<file path="src/rtl/usb_mux_pkg.sv">
`default_nettype none
// ============================================================================
//  Module      : usb_mux_pkg
//  Description : Shared types and constants for the EP1 OUT composite
//                command demultiplexer (FSM encoding, signatures, helpers).
//  Revision    : 1.0 - initial release
// ============================================================================
package usb_mux_pkg;

    localparam int MUX_STATE_W = 3;

    typedef enum logic [MUX_STATE_W-1:0] {
        ST_IDLE      = 3'd0,
        ST_FWD_HDR   = 3'd1,
        ST_FWD_BODY  = 3'd2,
        ST_WAIT_DONE = 3'd3,
        ST_DROP      = 3'd4
    } mux_state_t;

    // Well-known first-word signatures of the class engines
    localparam logic [31:0] CBW_SIG = 32'h43425355;
    localparam logic [31:0] RAW_SIG = 32'h46525751;

    // Width of an interface index; never narrower than one bit
    function automatic int if_idx_w(input int n);
        return (n > 1) ? $clog2(n) : 1;
    endfunction

endpackage
`default_nettype wire

</file>
<file path="src/rtl/usb_sig_classifier.sv">
`default_nettype none
// ============================================================================
//  Module      : usb_sig_classifier
//  Description : Combinational match of a header word against the signature
//                table; the lowest matching interface index wins.
//  Revision    : 1.0 - initial release
// ============================================================================
module usb_sig_classifier
    import usb_mux_pkg::*;
#(
    parameter int                       NUM_IF    = 4,
    parameter int                       DATA_W    = 32,
    parameter logic [NUM_IF*DATA_W-1:0] SIG_TABLE = '0
) (
    input  logic [DATA_W-1:0]          word,
    output logic                       hit,
    output logic [$clog2(NUM_IF)-1:0]  index
);

    localparam int IF_W = $clog2(NUM_IF);

    // Scan from the top down so the lowest matching slot overrides the rest;
    // an all-zero slot means "no signature" and can never match.
    always_comb begin
        hit   = 1'b0;
        index = '0;
        for (int i = NUM_IF - 1; i >= 0; i--) begin
            if ((SIG_TABLE[i*DATA_W +: DATA_W] != '0) &&
                (SIG_TABLE[i*DATA_W +: DATA_W] == word)) begin
                hit   = 1'b1;
                index = i[IF_W-1:0];
            end
        end
    end

endmodule
`default_nettype wire

</file>
<file path="src/rtl/usb_composite_mux_n.sv">
`default_nettype none
// ============================================================================
//  Module      : usb_composite_mux_n
//  Description : Routes framed EP1 OUT command packets to one of NUM_IF
//                class engines chosen by first-word signature or software
//                force, with header skid register, enable mask, stall
//                timeout/drain and per-interface statistics.
//  Revision    : 1.0 - initial release
// ============================================================================
module usb_composite_mux_n
    import usb_mux_pkg::*;
#(
    parameter int                       NUM_IF         = 4,
    parameter int                       DATA_W         = 32,
    parameter logic [NUM_IF*DATA_W-1:0] SIG_TABLE      = {32'h0, 32'h0, RAW_SIG, CBW_SIG},
    parameter int                       DEFAULT_IF     = 0,
    parameter int                       TIMEOUT_CYCLES = 65535,
    parameter int                       CNT_W          = 32
) (
    input  logic                        clk,
    input  logic                        rst,
    input  logic [DATA_W-1:0]           ep_rx_data,
    input  logic                        ep_rx_valid,
    input  logic                        ep_rx_last,
    output logic                        ep_rx_ready,
    output logic [NUM_IF*DATA_W-1:0]    if_cmd_data,
    output logic [NUM_IF-1:0]           if_cmd_valid,
    output logic [NUM_IF-1:0]           if_cmd_last,
    input  logic [NUM_IF-1:0]           if_cmd_ready,
    input  logic [NUM_IF-1:0]           if_busy,
    input  logic [NUM_IF-1:0]           if_enable,
    input  logic                        sw_force_en,
    input  logic [$clog2(NUM_IF)-1:0]   sw_force_if,
    output logic [$clog2(NUM_IF)-1:0]   active_if,
    output logic                        locked,
    output logic [2:0]                  mux_state,
    output logic [NUM_IF*CNT_W-1:0]     pkt_count,
    output logic [CNT_W-1:0]            drop_count,
    output logic [CNT_W-1:0]            timeout_count
);

    localparam int               IF_W        = $clog2(NUM_IF);
    localparam logic [IF_W:0]    NUM_EXT     = (IF_W+1)'(NUM_IF);
    localparam logic [IF_W:0]    DEFAULT_EXT = (DEFAULT_IF < NUM_IF) ? (IF_W+1)'(DEFAULT_IF) : NUM_EXT;
    localparam bit               TO_EN       = (TIMEOUT_CYCLES > 0);
    localparam int               TO_W        = (TIMEOUT_CYCLES > 1) ? $clog2(TIMEOUT_CYCLES) : 1;
    localparam logic [TO_W-1:0]  TO_LAST     = TO_W'((TIMEOUT_CYCLES > 0) ? TIMEOUT_CYCLES - 1 : 0);

    mux_state_t                      state;
    logic [DATA_W-1:0]               hdr_reg;
    logic                            hdr_last;
    logic [IF_W-1:0]                 target;
    logic                            dropped;
    logic [TO_W-1:0]                 stall_cnt;
    logic [NUM_IF-1:0][CNT_W-1:0]    pkt_cnt;
    logic [NUM_IF-1:0][DATA_W-1:0]   cmd_data;

    logic                            sig_hit;
    logic [IF_W-1:0]                 sig_idx;
    logic [IF_W:0]                   req_if;
    logic                            req_ok;
    logic                            ep_hs;
    logic                            timeout_now;
    logic [TO_W-1:0]                 stall_next;

    usb_sig_classifier #(
        .NUM_IF    (NUM_IF),
        .DATA_W    (DATA_W),
        .SIG_TABLE (SIG_TABLE)
    ) u_classifier (
        .word  (ep_rx_data),
        .hit   (sig_hit),
        .index (sig_idx)
    );

    // Resolve the requested interface; one extra bit lets an out-of-range
    // default or force be recognised instead of aliasing onto a real port.
    always_comb begin
        if (sw_force_en)
            req_if = {1'b0, sw_force_if};
        else if (sig_hit)
            req_if = {1'b0, sig_idx};
        else
            req_if = DEFAULT_EXT;
    end

    assign req_ok      = (req_if < NUM_EXT) && if_enable[req_if[IF_W-1:0]];
    assign ep_hs       = ep_rx_valid && ep_rx_ready;
    assign timeout_now = TO_EN && (stall_cnt == TO_LAST);
    assign stall_next  = TO_EN ? stall_cnt + TO_W'(1) : '0;

    assign mux_state   = state;
    assign pkt_count   = pkt_cnt;
    assign if_cmd_data = cmd_data;

    // Steering of header / body words onto the latched target channel
    always_comb begin
        cmd_data     = '0;
        if_cmd_valid = '0;
        if_cmd_last  = '0;
        ep_rx_ready  = 1'b0;
        case (state)
            ST_IDLE: begin
                // Reset is asynchronous, so hold off acceptance while it is asserted
                ep_rx_ready = !rst;
            end
            ST_FWD_HDR: begin
                cmd_data[target]     = hdr_reg;
                if_cmd_valid[target] = 1'b1;
                if_cmd_last[target]  = hdr_last;
            end
            ST_FWD_BODY: begin
                cmd_data[target]     = ep_rx_data;
                if_cmd_valid[target] = ep_rx_valid;
                if_cmd_last[target]  = ep_rx_last;
                ep_rx_ready          = if_cmd_ready[target];
            end
            ST_DROP: begin
                ep_rx_ready = 1'b1;
            end
            default: begin
                ep_rx_ready = 1'b0;
            end
        endcase
    end

    // Packet FSM with capture, stall supervision and statistics
    always_ff @(posedge clk or posedge rst) begin
        if (rst) begin
            state         <= ST_IDLE;
            hdr_reg       <= '0;
            hdr_last      <= 1'b0;
            target        <= '0;
            dropped       <= 1'b0;
            stall_cnt     <= '0;
            active_if     <= '0;
            locked        <= 1'b0;
            pkt_cnt       <= '0;
            drop_count    <= '0;
            timeout_count <= '0;
        end else begin
            case (state)
                ST_IDLE: begin
                    stall_cnt <= '0;
                    if (ep_hs) begin
                        hdr_reg  <= ep_rx_data;
                        hdr_last <= ep_rx_last;
                        target   <= req_if[IF_W-1:0];
                        if (req_ok) begin
                            state                     <= ST_FWD_HDR;
                            dropped                   <= 1'b0;
                            locked                    <= 1'b1;
                            active_if                 <= req_if[IF_W-1:0];
                            pkt_cnt[req_if[IF_W-1:0]] <= pkt_cnt[req_if[IF_W-1:0]] + CNT_W'(1);
                        end else begin
                            state      <= ep_rx_last ? ST_WAIT_DONE : ST_DROP;
                            dropped    <= 1'b1;
                            drop_count <= drop_count + CNT_W'(1);
                        end
                    end
                end
                ST_FWD_HDR: begin
                    if (if_cmd_ready[target]) begin
                        state     <= hdr_last ? ST_WAIT_DONE : ST_FWD_BODY;
                        stall_cnt <= '0;
                    end else if (timeout_now) begin
                        // A one-word packet has nothing left on the bus to flush
                        state         <= hdr_last ? ST_IDLE : ST_DROP;
                        dropped       <= 1'b1;
                        locked        <= 1'b0;
                        stall_cnt     <= '0;
                        timeout_count <= timeout_count + CNT_W'(1);
                    end else begin
                        stall_cnt <= stall_next;
                    end
                end
                ST_FWD_BODY: begin
                    if (ep_hs) begin
                        stall_cnt <= '0;
                        if (ep_rx_last)
                            state <= ST_WAIT_DONE;
                    end else if (timeout_now) begin
                        state         <= ST_DROP;
                        dropped       <= 1'b1;
                        locked        <= 1'b0;
                        stall_cnt     <= '0;
                        timeout_count <= timeout_count + CNT_W'(1);
                    end else begin
                        stall_cnt <= stall_next;
                    end
                end
                ST_WAIT_DONE: begin
                    if (dropped || !if_busy[target]) begin
                        state     <= ST_IDLE;
                        locked    <= 1'b0;
                        stall_cnt <= '0;
                    end else if (timeout_now) begin
                        state         <= ST_IDLE;
                        locked        <= 1'b0;
                        stall_cnt     <= '0;
                        timeout_count <= timeout_count + CNT_W'(1);
                    end else begin
                        stall_cnt <= stall_next;
                    end
                end
                ST_DROP: begin
                    stall_cnt <= '0;
                    if (ep_hs && ep_rx_last)
                        state <= ST_WAIT_DONE;
                end
                default: begin
                    state  <= ST_IDLE;
                    locked <= 1'b0;
                end
            endcase
        end
    end

endmodule
`default_nettype wire

</file>
<file path="config.mk">
export PLATFORM = asap7
export DESIGN_NAME = usb_composite_mux_n
export DESIGN_NICKNAME = d
export VERILOG_FILES = /design/src/rtl/usb_mux_pkg.sv /design/src/rtl/usb_sig_classifier.sv /design/src/rtl/usb_composite_mux_n.sv
export SDC_FILE = /design/constraint.sdc
export NUM_CORES = 1
export LEC_CHECK = 0
export BUFFER_PORTS_ARGS = -buffer_cell BUFx3_ASAP7_75t_R
export CORE_AREA = 0.8 0.8 28.2 28.4
export CORNER = TC
export CTS_CLUSTER_SIZE = 40
export DETAILED_ROUTE_END_ITERATION = 7
export DIE_AREA = 0 0 29 29.2
export PLACE_DENSITY_LB_ADDON = 0.08
export SYNTH_ARGS = -nofsm -noshare
export SYNTH_HDL_FRONTEND = slang
export SYNTH_SLANG_ARGS = --single-unit
</file>
<file path="constraint.sdc">
# times in ps, capacitances in fF
create_clock -name clk -period 1140 [get_ports clk]
set_clock_uncertainty 15 [all_clocks]
set_input_delay 171 -clock clk [delete_from_list [all_inputs] [get_ports clk]]
set_output_delay 171 -clock clk [all_outputs]
set_load 0.5 [all_outputs]
</file>
# Yosys cells after proc, flatten, opt, wreduce, memory -nomap -nowiden
# Index checks and enable logic that the tools add are counted.
[word_totals] elab_cells=129 input_bits=51 register_bits=250 out_inout_bits=335
[op_classes] n_addsub=4 n_mux=62 eq_ne=17 magnitude_cmp=5 bitwise=7 n_reduce_logical=20
[ops] cell="128-bit bitwise AND" count=2
[ops] cell="128-bit case mux with 2 select lines" count=1
[ops] cell="32-bit two-way mux" count=7
[ops] cell="128-bit bitwise mux" count=1
[ops] cell="32-bit demux with 2-bit select" count=2
[ops] cell="32-bit by 1-bit adder with 32-bit output (second input constant)" count=3
[ops] cell="32-bit case mux with 3 select lines" count=1
[ops] cell="32-bit binary-select mux with 2-bit select" count=1
[ops] cell="31-bit by 32-bit equality test with 1-bit output (first input constant)" count=2
[ops] cell="16-bit two-way mux" count=4
[ops] cell="16-bit case mux with 4 select lines" count=1
[ops] cell="3-bit two-way mux" count=13
[ops] cell="1-bit two-way mux" count=19
[ops] cell="16-bit by 1-bit adder with 16-bit output (second input constant)" count=1
[ops] cell="16-bit equality test (second input constant)" count=1
[ops] cell="4-bit case mux with 2 select lines" count=2
[ops] cell="3-bit case mux with 5 select lines" count=1
[ops] cell="4-bit bitwise AND" count=3
[ops] cell="2-bit != test (second input constant)" count=6
[ops] cell="3-bit != test (second input constant)" count=4
[ops] cell="4-bit AND reduction" count=2
[ops] cell="1-bit binary-select mux with 2-bit select" count=3
[ops] cell="3-bit by 2-bit equality test with 1-bit output (second input constant)" count=2
[ops] cell="2-bit by 3-bit < comparator with 1-bit output (second input constant)" count=2
[ops] cell="20 further kinds" count=31

# Logic depth before layout (Yosys ltp)
# Gate-level depths: netlist (run 1).
[logic_depth] depth_word=11 ltp_mapped=13 mapped_depth_nobuf=11

# Cells and area by module
# Synthesis (run 1) repeated with hierarchy kept, for this count alone.
[hier_totals] cells_unflattened=1677 area_unflattened_um2=229.489
[modules_own_cells] module="usb_composite_mux_n" cells_each=1653 n_inst=1 area_each_um2=227.608 seq_area_each_um2=94.770
[modules_own_cells] module="usb_sig_classifier" cells_each=24 n_inst=1 area_each_um2=1.881 seq_area_each_um2=0.000

# Least setup slack after synthesis (run 1)
# OpenSTA, ideal clock, no wires.
[synth_timing] kind="input -> register" startpoint="input ep_rx_data[1]" endpoint="register drop_count[31]" setup_slack_ps=477.0 path_buffers=1 required_ps=1101.1 setup_time_ps=23.9 arrival_ps=624.1 path_stages=12 cell_sequence="OR2x2 OR5x1 OR4x1 BUFx3 OA211x2 AO221x1 AO211x2 OR5x1 OR5x1 OR3x1 OR4x1 XNOR2x1"
[synth_via] elab_chain_len=10 elab_cells_between_ends=14 cone_classes="1 x order compare; 2 x eq/ne; 8 x mux; 1 x bitwise; 2 x reduce/logical"
[synth_rtl] item="from (decl)" line_no="usb_composite_mux_n.sv:22" text="input logic [DATA_W-1:0] ep_rx_data,"
[synth_rtl] item="31-bit by 32-bit equality test with 1-bit output" line_no="usb_sig_classifier.sv:29" text="(SIG_TABLE[i*DATA_W +: DATA_W] == word)) begin"
[synth_rtl] item="1-bit two-way mux" line_no="usb_sig_classifier.sv:28" text="if ((SIG_TABLE[i*DATA_W +: DATA_W] != '0) &&"
[synth_rtl] item="2-bit two-way mux or 1-bit two-way mux (tied branches)" line_no="usb_sig_classifier.sv:28"
[synth_rtl] item="2-bit two-way mux (*)" line_no="usb_composite_mux_n.sv:81" text="else if (sig_hit)"
[synth_rtl] item="3-bit two-way mux (*)" line_no="usb_composite_mux_n.sv:79" text="if (sw_force_en)"
[synth_rtl] item="1-bit binary-select mux with 2-bit select" line_no="usb_composite_mux_n.sv:87" text="assign req_ok = (req_if < NUM_EXT) && if_enable[req_if[IF_W-1:0]];"
[synth_rtl] item="1-bit two-way mux (not written as such)" line_no="usb_composite_mux_n.sv:87"
[synth_rtl] item="1-bit logical AND (*)" line_no="usb_composite_mux_n.sv:87"
[synth_rtl] item="1-bit NOT (no source line) (*)"
[synth_rtl] item="3-bit AND reduction (no source line) (*)"
[synth_rtl] item="to (signal assigned)" line_no="usb_composite_mux_n.sv:158" text="drop_count <= drop_count + CNT_W'(1);"
[synth_rtl] item="to (decl)" line_no="usb_composite_mux_n.sv:38" text="output logic [CNT_W-1:0] drop_count,"
# Every way passes the cells marked *; elsewhere a longest branch is shown, timed or not. The select of a mux whose other input is x is not followed.
# A chain may end at the register's enable or synchronous reset.

# Worst setup path after layout (run 1)
[layout_timing] startpoint="input ep_rx_data[14]" endpoint="register pkt_cnt, in the netlist pkt_count[60]"
[layout_via] elab_chain_len=10 elab_cells_between_ends=22 cone_classes="1 x add/sub; 3 x order compare; 2 x eq/ne; 13 x mux; 3 x reduce/logical"
[layout_rtl] item="31-bit by 32-bit equality test with 1-bit output" line_no="usb_sig_classifier.sv:29"
[layout_rtl] item="1-bit two-way mux" line_no="usb_sig_classifier.sv:28"
[layout_rtl] item="2-bit two-way mux or 1-bit two-way mux (tied branches)" line_no="usb_sig_classifier.sv:28"
[layout_rtl] item="2-bit two-way mux (*)" line_no="usb_composite_mux_n.sv:81"
[layout_rtl] item="3-bit two-way mux (*)" line_no="usb_composite_mux_n.sv:79"
[layout_rtl] item="parallel branches: the longest is 5 deep, another holds 32-bit by 1-bit adder with 32-bit output"
[layout_rtl] item="to (signal, indexed assignment)" line_no="usb_composite_mux_n.sv:154" text="pkt_cnt[req_if[IF_W-1:0]] <= pkt_cnt[req_if[IF_W-1:0]] + CNT_W'(1);"
[layout_rtl] item="to (decl)" line_no="usb_composite_mux_n.sv:55" text="logic [NUM_IF-1:0][CNT_W-1:0] pkt_cnt;"
# Mark *: on every way between the ends. The select of a mux whose other input is x is not followed.

==> metrics.yaml, run 1 <==
sta:
  final.min_clock_period_ps: 698
  fin_hold_ws_ps: 46.9
  timing.final.crit_share_pct: 61.2
  finalSetupViolCount: 0
  setup_tns_ps: 0
  rsz0062_at_grt: "no"
  maxSlewHeadroom_pct: 21.7
  slew_viol_final: 0
  worstMarginPinSlew_ps: 251
  max_freq_ghz: 1.43
  report.final.hold_viol_count: 0
run:
  drv_cap: 0
final_layout:
  largest_register_ffs: 128
  fin_nets: 2330
  area.growth.synth_to_final_pct: 23.9
  antennaDiodeCount: 0
  fin_util_pct: 36.6
  stdcell_count: 2545
  drive_gt1_share_pct: 39.2
power_and_ir_drop:
  peakVddDrop_mv: 2.35
  p_per_area_nw_per_um2: 4540
  p_leak_nw: 240
  p_total_w: 0.00125
global_route:
  grt-ovfl-total: 0
  grt_max_degree: 72
  grt_pass1_vias: 15400
  grt_pass1_wl_um: 9560
  track_usage_pct: 9.04
setup_path:
  critPathMaxFanout: 30
  critPathKind: "primary input to flop"
  timing.rr.start: "stall_cnt[5]$_DFFE_PP0P_"
  cp-start-kind: "primary input"
  arrival_ps: 760
  required_ps: 1202
  worst_setup_path_end_kind: "flop"
  r2r_slack_ps: 540
  r2r_cells: 10
  regToRegEndpoint: "timeout_count[31]$_DFFE_PP0P_"
yosys:
  seq_area_frac_synth_pct: 42.6
  async_flop_share_pct: 100
  synth.area.top_cells: "DFFASRHQNx1 (43%), AND2x2 (9.1%), AO21x1 (6.5%)"
  yosys.area.top_type: "DFFASRHQNx1"
  yosys_warnings: 1
  synth_cells: 1705
  synthFlopType: "DFFASRHQNx1"
  syn_area_um2: 222
  synth_common_cells: "DFFASRHQNx1 (250), INVx1 (236), AND2x2 (232)"
  synthDistinctLibCells: 32
  synth-seq-cells: 250
  yosysMostFrequentCell: "DFFASRHQNx1"
  yosysTopAreaCellShare_pct: 42.6
  avgSynthCellArea_um2: 0.130
clock_tree:
  htreeDepth: 1
  cts.reportedPaths.clkPinSlew_ps: 15
  clock_path_buffers: 3
  tritoncts: "built"
  hold_buffers: 0
  clk_latency_ps: 87
  root_buffer: "BUFx8"
  cts_setup_buffers: 0
  cts_resized: 0
  cts_made_buffers: 17
  clock-sinks: 250
floorplanning:
  design.core.area_um2: 754
  initial_core_util_pct: 29.5
  die_area_um2: 847
  die_w_um: 29
  ios: 386
  row_count: 102
  die_h_um: 29.2
run_status:
  status: "finished clean"
hold_path:
  timing.hold.worst.class: "flop to flop"
  hp-start: "timeout_count[25]$_DFFE_PP0P_"
  hold_depth: 1
  holdPathEnd: "timeout_count[25]$_DFFE_PP0P_"
detailed_routing:
  m3_wirelength_um: 3160
  wl_m2_um: 2680
  via_per_inst: 6.85
  wl_um: 6560
  wl_per_cell_um: 2.58
  first_pass_iters: 4
  detail-route-antenna-nets: 0
  drc: 0
  num_vias: 17400
  drt_iter0_drc: 334
  wl_m4_um: 521
placement:
  dpl.hpwl_um: 4720
  dp_cells: 2516
  place.port_buffers: 385
  gp_congestion: 0.558
metrics by stage:
step,setup slack [ps],instance area [µm²]
after detailed placement,351,269
after CTS,441,276
after global routing,425,276
after global placement,353,269
final,442,276
after floorplan,265,233
area by class of cell:
cell class,instances,area [µm²]
sequential,250,94.8
timing repair buffer,399,35.0
tie,250,10.9
inverter,236,10.4
clock buffer,22,5.95
tap,256,7.46
fill,3953,478
multi-input combinational,1125,110
clock inverter,7,0.671
per-layer routing:
metal	track usage, %	share of wire (%)	up-vias
M7	0	0	-
M6	0	0	0
M5	1.77	3.1	0
M4	2.40	7.9	234
M3	18.3	48	955
M2	21.6	41	9841
M1	-	-	6415
cell usage in the layout (no fill, tap or decap), drive strengths merged, types with 81 or more instances in the layout:
master / instances
NOR2: 94
INV: 243
OR3: 81
AND2: 232
DFFASRHQN: 250
AO21: 166
TIEHI: 250
NAND2: 125
BUF: 421
OA21: 97
worst max-delay path by stage:
| stage | start | endpoint | depth (start not counted) |
|---|---|---|---|
| detailed placement | sw_force_en | pkt_count[60]$_DFFE_PP0P_ | 13 |
| global placement | sw_force_en | pkt_count[60]$_DFFE_PP0P_ | 13 |
| CTS | sw_force_en | pkt_count[60]$_DFFE_PP0P_ | 13 |
| finish | ep_rx_data[14] | pkt_count[60]$_DFFE_PP0P_ | 13 |
| global route | ep_rx_data[14] | pkt_count[124]$_DFFE_PP0P_ | 13 |
| floorplan | rst | active_if[0]$_DFFE_PP0P_ | 1 |
where the power goes:
part	total, W	switching, W	internal [W]
clock	0.000214	0.000101	0.000113
combinational	0.000642	0.000282	0.000360
sequential	0.000396	0.0000682	0.000327
total	0.00125	0.000451	0.000800
worst max-delay path: stages:
cell and delay (ps):
BUFx3 17, AND2x2 21, AND5x1 41, AND4x1 96, AO21x1 46, BUFx3 50, OA211x2 42, NOR2x1 17
NOR3x1 60, AND4x1 72, AND3x1 41, XNOR2x2 42, AO21x1 23
cells by family (layout without fill, tap and decap cells):
kind of cell / after synthesis / count (layout) / share of synthesized area, %
simple gates: 697 / 697 / 28.2
compound gates: 355 / 355 / 16.2
buf+inv: 329 / 664 / 7.70
flops: 250 / 250 / 42.6
xor+xnor: 73 / 73 / 5.27
other cells: 1 / 250 / 0.0197
(Power assumes the default switching activity.)
==> run 2: changes to the inputs <==
clock period = 590 ps   (was 1140 ps; I/O delays follow)
==> metrics.yaml, run 2 (same netlist as run 1, synthesis figures left out) <==
power_and_ir_drop:
  p_total_w: 0.00243  # was 0.00125 W
  p_leak_nw: 252  # was 240 nW
  seqPwrFrac_pct: 31.4  # was 31.6%
  p_comb_share_pct: 52.0  # was 51.3%
  p_int_w: 0.00155  # was 0.000800 W
  p_per_area_nw_per_um2: 8640  # was 4540 nW/µm²
  switchingPower_w: 0.000877  # was 0.000451 W
  peakVddDrop_mv: 2.88  # was 2.35 mV
  p_sw_share_pct: 36.1  # was 36.0%
  clock_power_share_pct: 16.7  # was 17.1%
placement:
  dp_cells: 2578  # was 2516
  place.port_buffers: 385  # unchanged
  gp_congestion: 0.550  # was 0.558
  dpl.hpwl_um: 4930  # was 4720 µm
floorplanning:
  die_w_um: 29  # unchanged
  ios: 386  # unchanged
  die_h_um: 29.2  # unchanged
  row_count: 102  # unchanged
  die_area_um2: 847  # unchanged
  initial_core_util_pct: 29.5  # unchanged
  design.core.area_um2: 754  # unchanged
clock_tree:
  cts_made_buffers: 17  # unchanged
  clk_latency_ps: 91  # was 87 ps
  cts_setup_buffers: 0  # unchanged
  tritoncts: "built"  # unchanged
  cts_resized: 0  # unchanged
  clock-sinks: 250  # unchanged
  cts.reportedPaths.clkPinSlew_ps: 17  # was 15 ps
  clock_path_buffers: 3  # unchanged
  hold_buffers: 0  # unchanged
  htreeDepth: 1  # unchanged
  root_buffer: "BUFx8"  # unchanged
detailed_routing:
  wl_um: 6690  # was 6560 µm
  first_pass_iters: 5  # was 4
  wl_per_cell_um: 2.57  # was 2.58 µm
  via_per_inst: 6.81  # was 6.85
  drt_iter0_drc: 316  # was 334
  detail-route-antenna-nets: 0  # unchanged
  drc: 0  # unchanged
  num_vias: 17800  # was 17400
setup_path:
  arrival_ps: 612  # was 760 ps
  cp-startpoint: "timeout_count[2]$_DFFE_PP0P_"  # was ep_rx_data[14]
  critPathMaxFanout: 5  # was 30
  timing.rr.start: "timeout_count[2]$_DFFE_PP0P_"  # was stall_cnt[5]$_DFFE_PP0P_
  worstSetupEndpoint: "timeout_count[31]$_DFFE_PP0P_"  # was pkt_count[60]$_DFFE_PP0P_
  required_ps: 642  # was 1202 ps
  r2r_cells: 10  # unchanged
  cp-start-kind: "flop"  # was primary input
  r2r_slack_ps: 30  # was 540 ps
  slowest_delay_ps: 73  # was 96 ps
  crit_chain: "OR3x1, OR5x1, OR4x1, OR3x1, OR4x1, OR3x1, OR5x1, OR5x1, NOR2x1, XNOR2x2"  # was BUFx3, AND2x2, AND5x1, AND4x1, AO21x1, BUFx3, OA211x2, NOR2x1, NOR3x1, AND4x1, AND3x1, XNOR2x2, AO21x1
  worst_setup_path_end_kind: "flop"  # unchanged
  critPathKind: "flop to flop"  # was primary input to flop
  crit_slowest_cell: "DFFASRHQNx1"  # was AND4x1
  regToRegEndpoint: "timeout_count[31]$_DFFE_PP0P_"  # unchanged
sta:
  worstMarginPinSlew_ps: 269  # was 251 ps
  final.min_clock_period_ps: 560
  slew_viol_final: 0  # unchanged
  timing.final.crit_share_pct: 94.9
  max_freq_ghz: 1.79
  report.final.hold_viol_count: 0  # unchanged
  fin_hold_ws_ps: 6.51  # was 46.9 ps
  setup_tns_ps: 0  # unchanged
  rsz0062_at_grt: "no"  # unchanged
  finalSetupViolCount: 0  # unchanged
  maxSlewHeadroom_pct: 16.1  # was 21.7%
final_layout:
  final_common_cell: "BUFx3"  # unchanged
  fin_nets: 2392  # was 2330
  drive_gt1_share_pct: 40.8  # was 39.2%
  antennaDiodeCount: 0  # unchanged
  stdcell_count: 2606  # was 2545
  layout_common_cells: "BUFx3 (449), DFFASRHQNx1 (250), TIEHIx1 (250)"  # was BUFx3 (398), DFFASRHQNx1 (250), TIEHIx1 (250)
  largest_register_ffs: 128  # unchanged
  area.growth.synth_to_final_pct: 26.6  # was 23.9%
run:
  drv_cap: 0  # unchanged
global_route:
  grt-ovfl-total: 0  # unchanged
  track_usage_pct: 9.16  # was 9.04%
  grt_max_degree: 127  # was 72
  grt_pass1_vias: 15800  # was 15400
  grt_pass1_wl_um: 9720  # was 9560 µm
hold_path:
  timing.hold.worst.class: "primary input to async pin"  # was flop to flop
run_status:
  status: "finished clean"  # unchanged
run 2: cell types whose count changed in the layout (fill, tap and decap cells not counted):
| cell | before | now |
|---|---|---|
| INVx5 | 1 | 0 |
| INVx8 | 0 | 1 |
| INVx4 | 4 | 3 |
| BUFx6f | 1 | 10 |
| BUFx3 | 398 | 449 |
| BUFx2 | 0 | 2 |
| INVx6 | 2 | 1 |
| BUFx10 | 2 | 3 |
run 2: cell type report:
type	instances	area [µm²]
fill	3885	472
sequential	250	94.8
timing repair buffer	461	41.1
tie	250	10.9
multi-input combinational	1125	110
inverter	236	10.4
clock inverter	5	0.452
clock buffer	23	5.89
tap	256	7.46
run 2: power by group through the flow:
stage	combinational, W	sequential (W)	clock (W)
global route	0.00133	0.000773	0.000430
CTS	0.00128	0.000763	0.000415
floorplan	0.000861	0.000749	0
global placement	0.00127	0.000774	0
detailed placement	0.00127	0.000773	0
finish	0.00126	0.000762	0.000405
run 2: how the worst min path moves through the flow:
| stage | to | slack [ps] | depth (start not counted) |
|---|---|---|---|
| 3_3_place_gp | timeout_count[9]$_DFFE_PP0P_ | 47 | 1 |
| 5_1_grt | hdr_reg[26]$_DFFE_PP0P_ | 2 | 2 |
| 6_report | timeout_count[31]$_DFFE_PP0P_ | 7 | 2 |
| 3_5_place_dp | timeout_count[25]$_DFFE_PP0P_ | 48 | 1 |
| 2_1_floorplan | timeout_count[9]$_DFFE_PP0P_ | 45 | 1 |
| 4_1_cts | hdr_reg[26]$_DFFE_PP0P_ | 3 | 2 |
run 2: worst max-delay path: cells and delay by family (launching register included):
| family | cells | cell delay [ps] |
|---|---|---|
| simple gates | 9 | 424 |
| xor+xnor | 1 | 25 |
| flops | 1 | 73 |
run 2: layer usage:
layer / global-route usage (%) / wire length, µm / vias up
M1: - / - / 6538
M5: 1.80 / 207 / 4
M4: 2.67 / 566 / 240
M7: 0 / 0 / -
M2: 22.2 / 2770 / 9995
M3: 18.1 / 3150 / 978
M6: 0 / 0 / 0
run 2: stage by stage:
stage / utilization [%] / instance area (µm²) / worst slack [ps]
after global routing: 37.3 / 282 / 13.9
after CTS: 37.3 / 282 / 26.6
after global placement: 36.5 / 275 / -6.64
after floorplan: - / 233 / 9.46
after detailed placement: 36.5 / 275 / -7.63
final: 37.3 / 282 / 30.4
==> run 3: changes to the inputs <==
--- a/config.mk
+++ b/config.mk
@@ -12,4 +12,5 @@
 export DETAILED_ROUTE_END_ITERATION = 7
 export DIE_AREA = 0 0 29 29.2
+export HOLD_SLACK_MARGIN = 15.0
 export PLACE_DENSITY_LB_ADDON = 0.08
 export SYNTH_ARGS = -nofsm -noshare
==> constraint.sdc (replaced) <==
# times in ps, capacitances in fF
create_clock -name clk -period 725 [get_ports clk]
set_clock_uncertainty 15 [all_clocks]
set_input_delay 108.75 -clock clk [delete_from_list [all_inputs] [get_ports clk]]
set_output_delay 108.75 -clock clk [all_outputs]
set_load 2 [all_outputs]
==> metrics.yaml, run 3 (same netlist as run 1, synthesis figures left out) <==
final_layout:
  layout_common_cells: "BUFx3 (405), DFFASRHQNx1 (250), TIEHIx1 (250)"  # was BUFx3 (449), DFFASRHQNx1 (250), TIEHIx1 (250)
  final_common_cell: "BUFx3"  # unchanged
  largest_register_ffs: 128  # unchanged
  drive_gt1_share_pct: 39.4  # was 40.8%
  multiInputGateArea_um2: 110  # unchanged
  fin_area_um2: 277  # was 282 µm²
  fillCellCount: 3875  # was 3885
  antennaDiodeCount: 0  # unchanged
  area.growth.synth_to_final_pct: 24.4  # was 26.6%
  fin_nets: 2341  # was 2392
  seq_area_um2: 94.8  # unchanged
power_and_ir_drop:
  clock_power_share_pct: 15.6  # was 16.7%
  p_per_area_nw_per_um2: 7390  # was 8640 nW/µm²
  switchingPower_w: 0.000795  # was 0.000877 W
  p_int_w: 0.00125  # was 0.00155 W
  peakVddDrop_mv: 2.63  # was 2.88 mV
  seqPwrFrac_pct: 30.4  # was 31.4%
  p_leak_nw: 242  # was 252 nW
  p_sw_share_pct: 38.9  # was 36.1%
  p_comb_share_pct: 54.0  # was 52.0%
setup_path:
  r2r_slack_ps: 147  # was 30 ps
  regToRegEndpoint: "timeout_count[31]$_DFFE_PP0P_"  # unchanged
  r2r_cells: 10  # unchanged
  critPathKind: "flop to output port"  # was flop to flop
  cp-start-kind: "flop"  # unchanged
  critPathMaxFanout: 34  # was 5
  arrival_ps: 504  # was 612 ps
  worst_setup_path_end_kind: "output port"  # was flop
  timing.rr.start: "timeout_count[2]$_DFFE_PP0P_"  # unchanged
  required_ps: 601  # was 642 ps
run_status:
  status: "finished clean"  # unchanged
sta:
  worstMarginPinSlew_ps: 251  # was 269 ps
  finalSetupViolCount: 0  # unchanged
  timing.final.crit_share_pct: 86.6
  slew_viol_final: 0  # unchanged
  rsz0062_at_grt: "no"  # unchanged
  setup_tns_ps: 0  # unchanged
  final.min_clock_period_ps: 628
  max_freq_ghz: 1.59
  maxSlewHeadroom_pct: 21.6  # was 16.1%
  report.final.hold_viol_count: 0  # unchanged
detailed_routing:
  drt_iter0_drc: 269  # was 316
  num_vias: 17500  # was 17800
  wl_per_cell_um: 2.59  # was 2.57 µm
  wl_um: 6620  # was 6690 µm
  first_pass_iters: 3  # was 5
  via_per_inst: 6.87  # was 6.81
  detail-route-antenna-nets: 0  # unchanged
  drc: 0  # unchanged
placement:
  dpl.hpwl_um: 4800  # was 4930 µm
  place.port_buffers: 385  # unchanged
  gp_congestion: 0.551  # was 0.550
  placed_area_um2: 270  # was 275 µm²
floorplanning:
  design.core.area_um2: 754  # unchanged
  die_area_um2: 847  # unchanged
  initial_core_util_pct: 29.5  # unchanged
  die_h_um: 29.2  # unchanged
  die_w_um: 29  # unchanged
  row_count: 102  # unchanged
  ios: 386  # unchanged
global_route:
  grt_max_degree: 131  # was 127
  grt-ovfl-total: 0  # unchanged
  grt_pass1_wl_um: 9630  # was 9720 µm
  grt_pass1_vias: 15500  # was 15800
  track_usage_pct: 9.06  # was 9.16%
clock_tree:
  root_buffer: "BUFx8"  # unchanged
  cts.reportedPaths.clkPinSlew_ps: 15  # was 17 ps
  clk_latency_ps: 89  # was 91 ps
  htreeDepth: 1  # unchanged
  cts_setup_buffers: 0  # unchanged
  clock_path_buffers: 3  # unchanged
  tritoncts: "built"  # unchanged
  cts_resized: 0  # unchanged
  hold_buffers: 0  # unchanged
  clock-sinks: 250  # unchanged
  cts_made_buffers: 17  # unchanged
run:
  drv_cap: 0  # unchanged
hold_path:
  timing.hold.worst.class: "primary input to async pin"  # unchanged
[run 3: how the worst max path moves through the flow]
stage	startpoint	endpoint	slack, ps
after floorplan	ep_rx_data[1]	drop_count[31]$_DFFE_PP0P_	122
after global placement	ep_rx_data[2]	drop_count[31]$_DFFE_PP0P_	54
after detailed placement	ep_rx_data[2]	drop_count[31]$_DFFE_PP0P_	51
after CTS	mux_state[1]$_DFFE_PP0P_	if_cmd_data[93]	95
after global routing	mux_state[1]$_DFFE_PP0P_	if_cmd_data[93]	76
final	mux_state[1]$_DFFE_PP0P_	if_cmd_data[93]	97
[run 3: cell type report]
class | count | share of cell area (%)
tap | 256 | 2.70
clock inverter | 6 | 0.195
clock buffer | 20 | 1.98
tie | 250 | 3.95
timing repair buffer | 410 | 13.2
multi-input combinational | 1125 | 39.9
sequential | 250 | 34.3
inverter | 236 | 3.77
[run 3: stage by stage]
stage	hold slack, ps	instances	power (W)	worst slack (ps)	util (%)
floorplan	44.6	1954	0.00140	122	-
global placement	47.2	2526	0.00174	53.9	35.8
detailed placement	47.6	2526	0.00174	50.7	35.8
CTS	25.8	2552	0.00207	95.1	36.6
global route	15.8	2553	0.00213	75.6	36.7
finish	17.1	2553	0.00204	97.5	36.7
[run 3: power by group through the flow]
stage | combinational, W | sequential (W) | clock [W]
2_1_floorplan | 0.000790 | 0.000609 | 0
3_3_place_gp | 0.00111 | 0.000631 | 0
3_5_place_dp | 0.00111 | 0.000632 | 0
4_1_cts | 0.00111 | 0.000623 | 0.000328
5_1_grt | 0.00116 | 0.000631 | 0.000339
6_report | 0.00110 | 0.000622 | 0.000319
[run 3: per-layer routing]
metal  vias up  GRT usage (%)  part of all wire [%]  wire (µm)
M4         237           2.45                   8.4        557
M1        6434              -                     -          -
M5           6           1.81                   3.1        204
M6           0              0                     0          0
M2        9880           22.1                    41       2730
M3         973           17.9                    47       3120
M7           -              0                     0          0
[run 3: critical path, stage by stage (launching register included)]
cell and delay, ps:
DFFASRHQNx1 95, INVx1 47, AND2x2 35, OA21x2 32
AND3x1 114, AND2x2 50, BUFx3 22
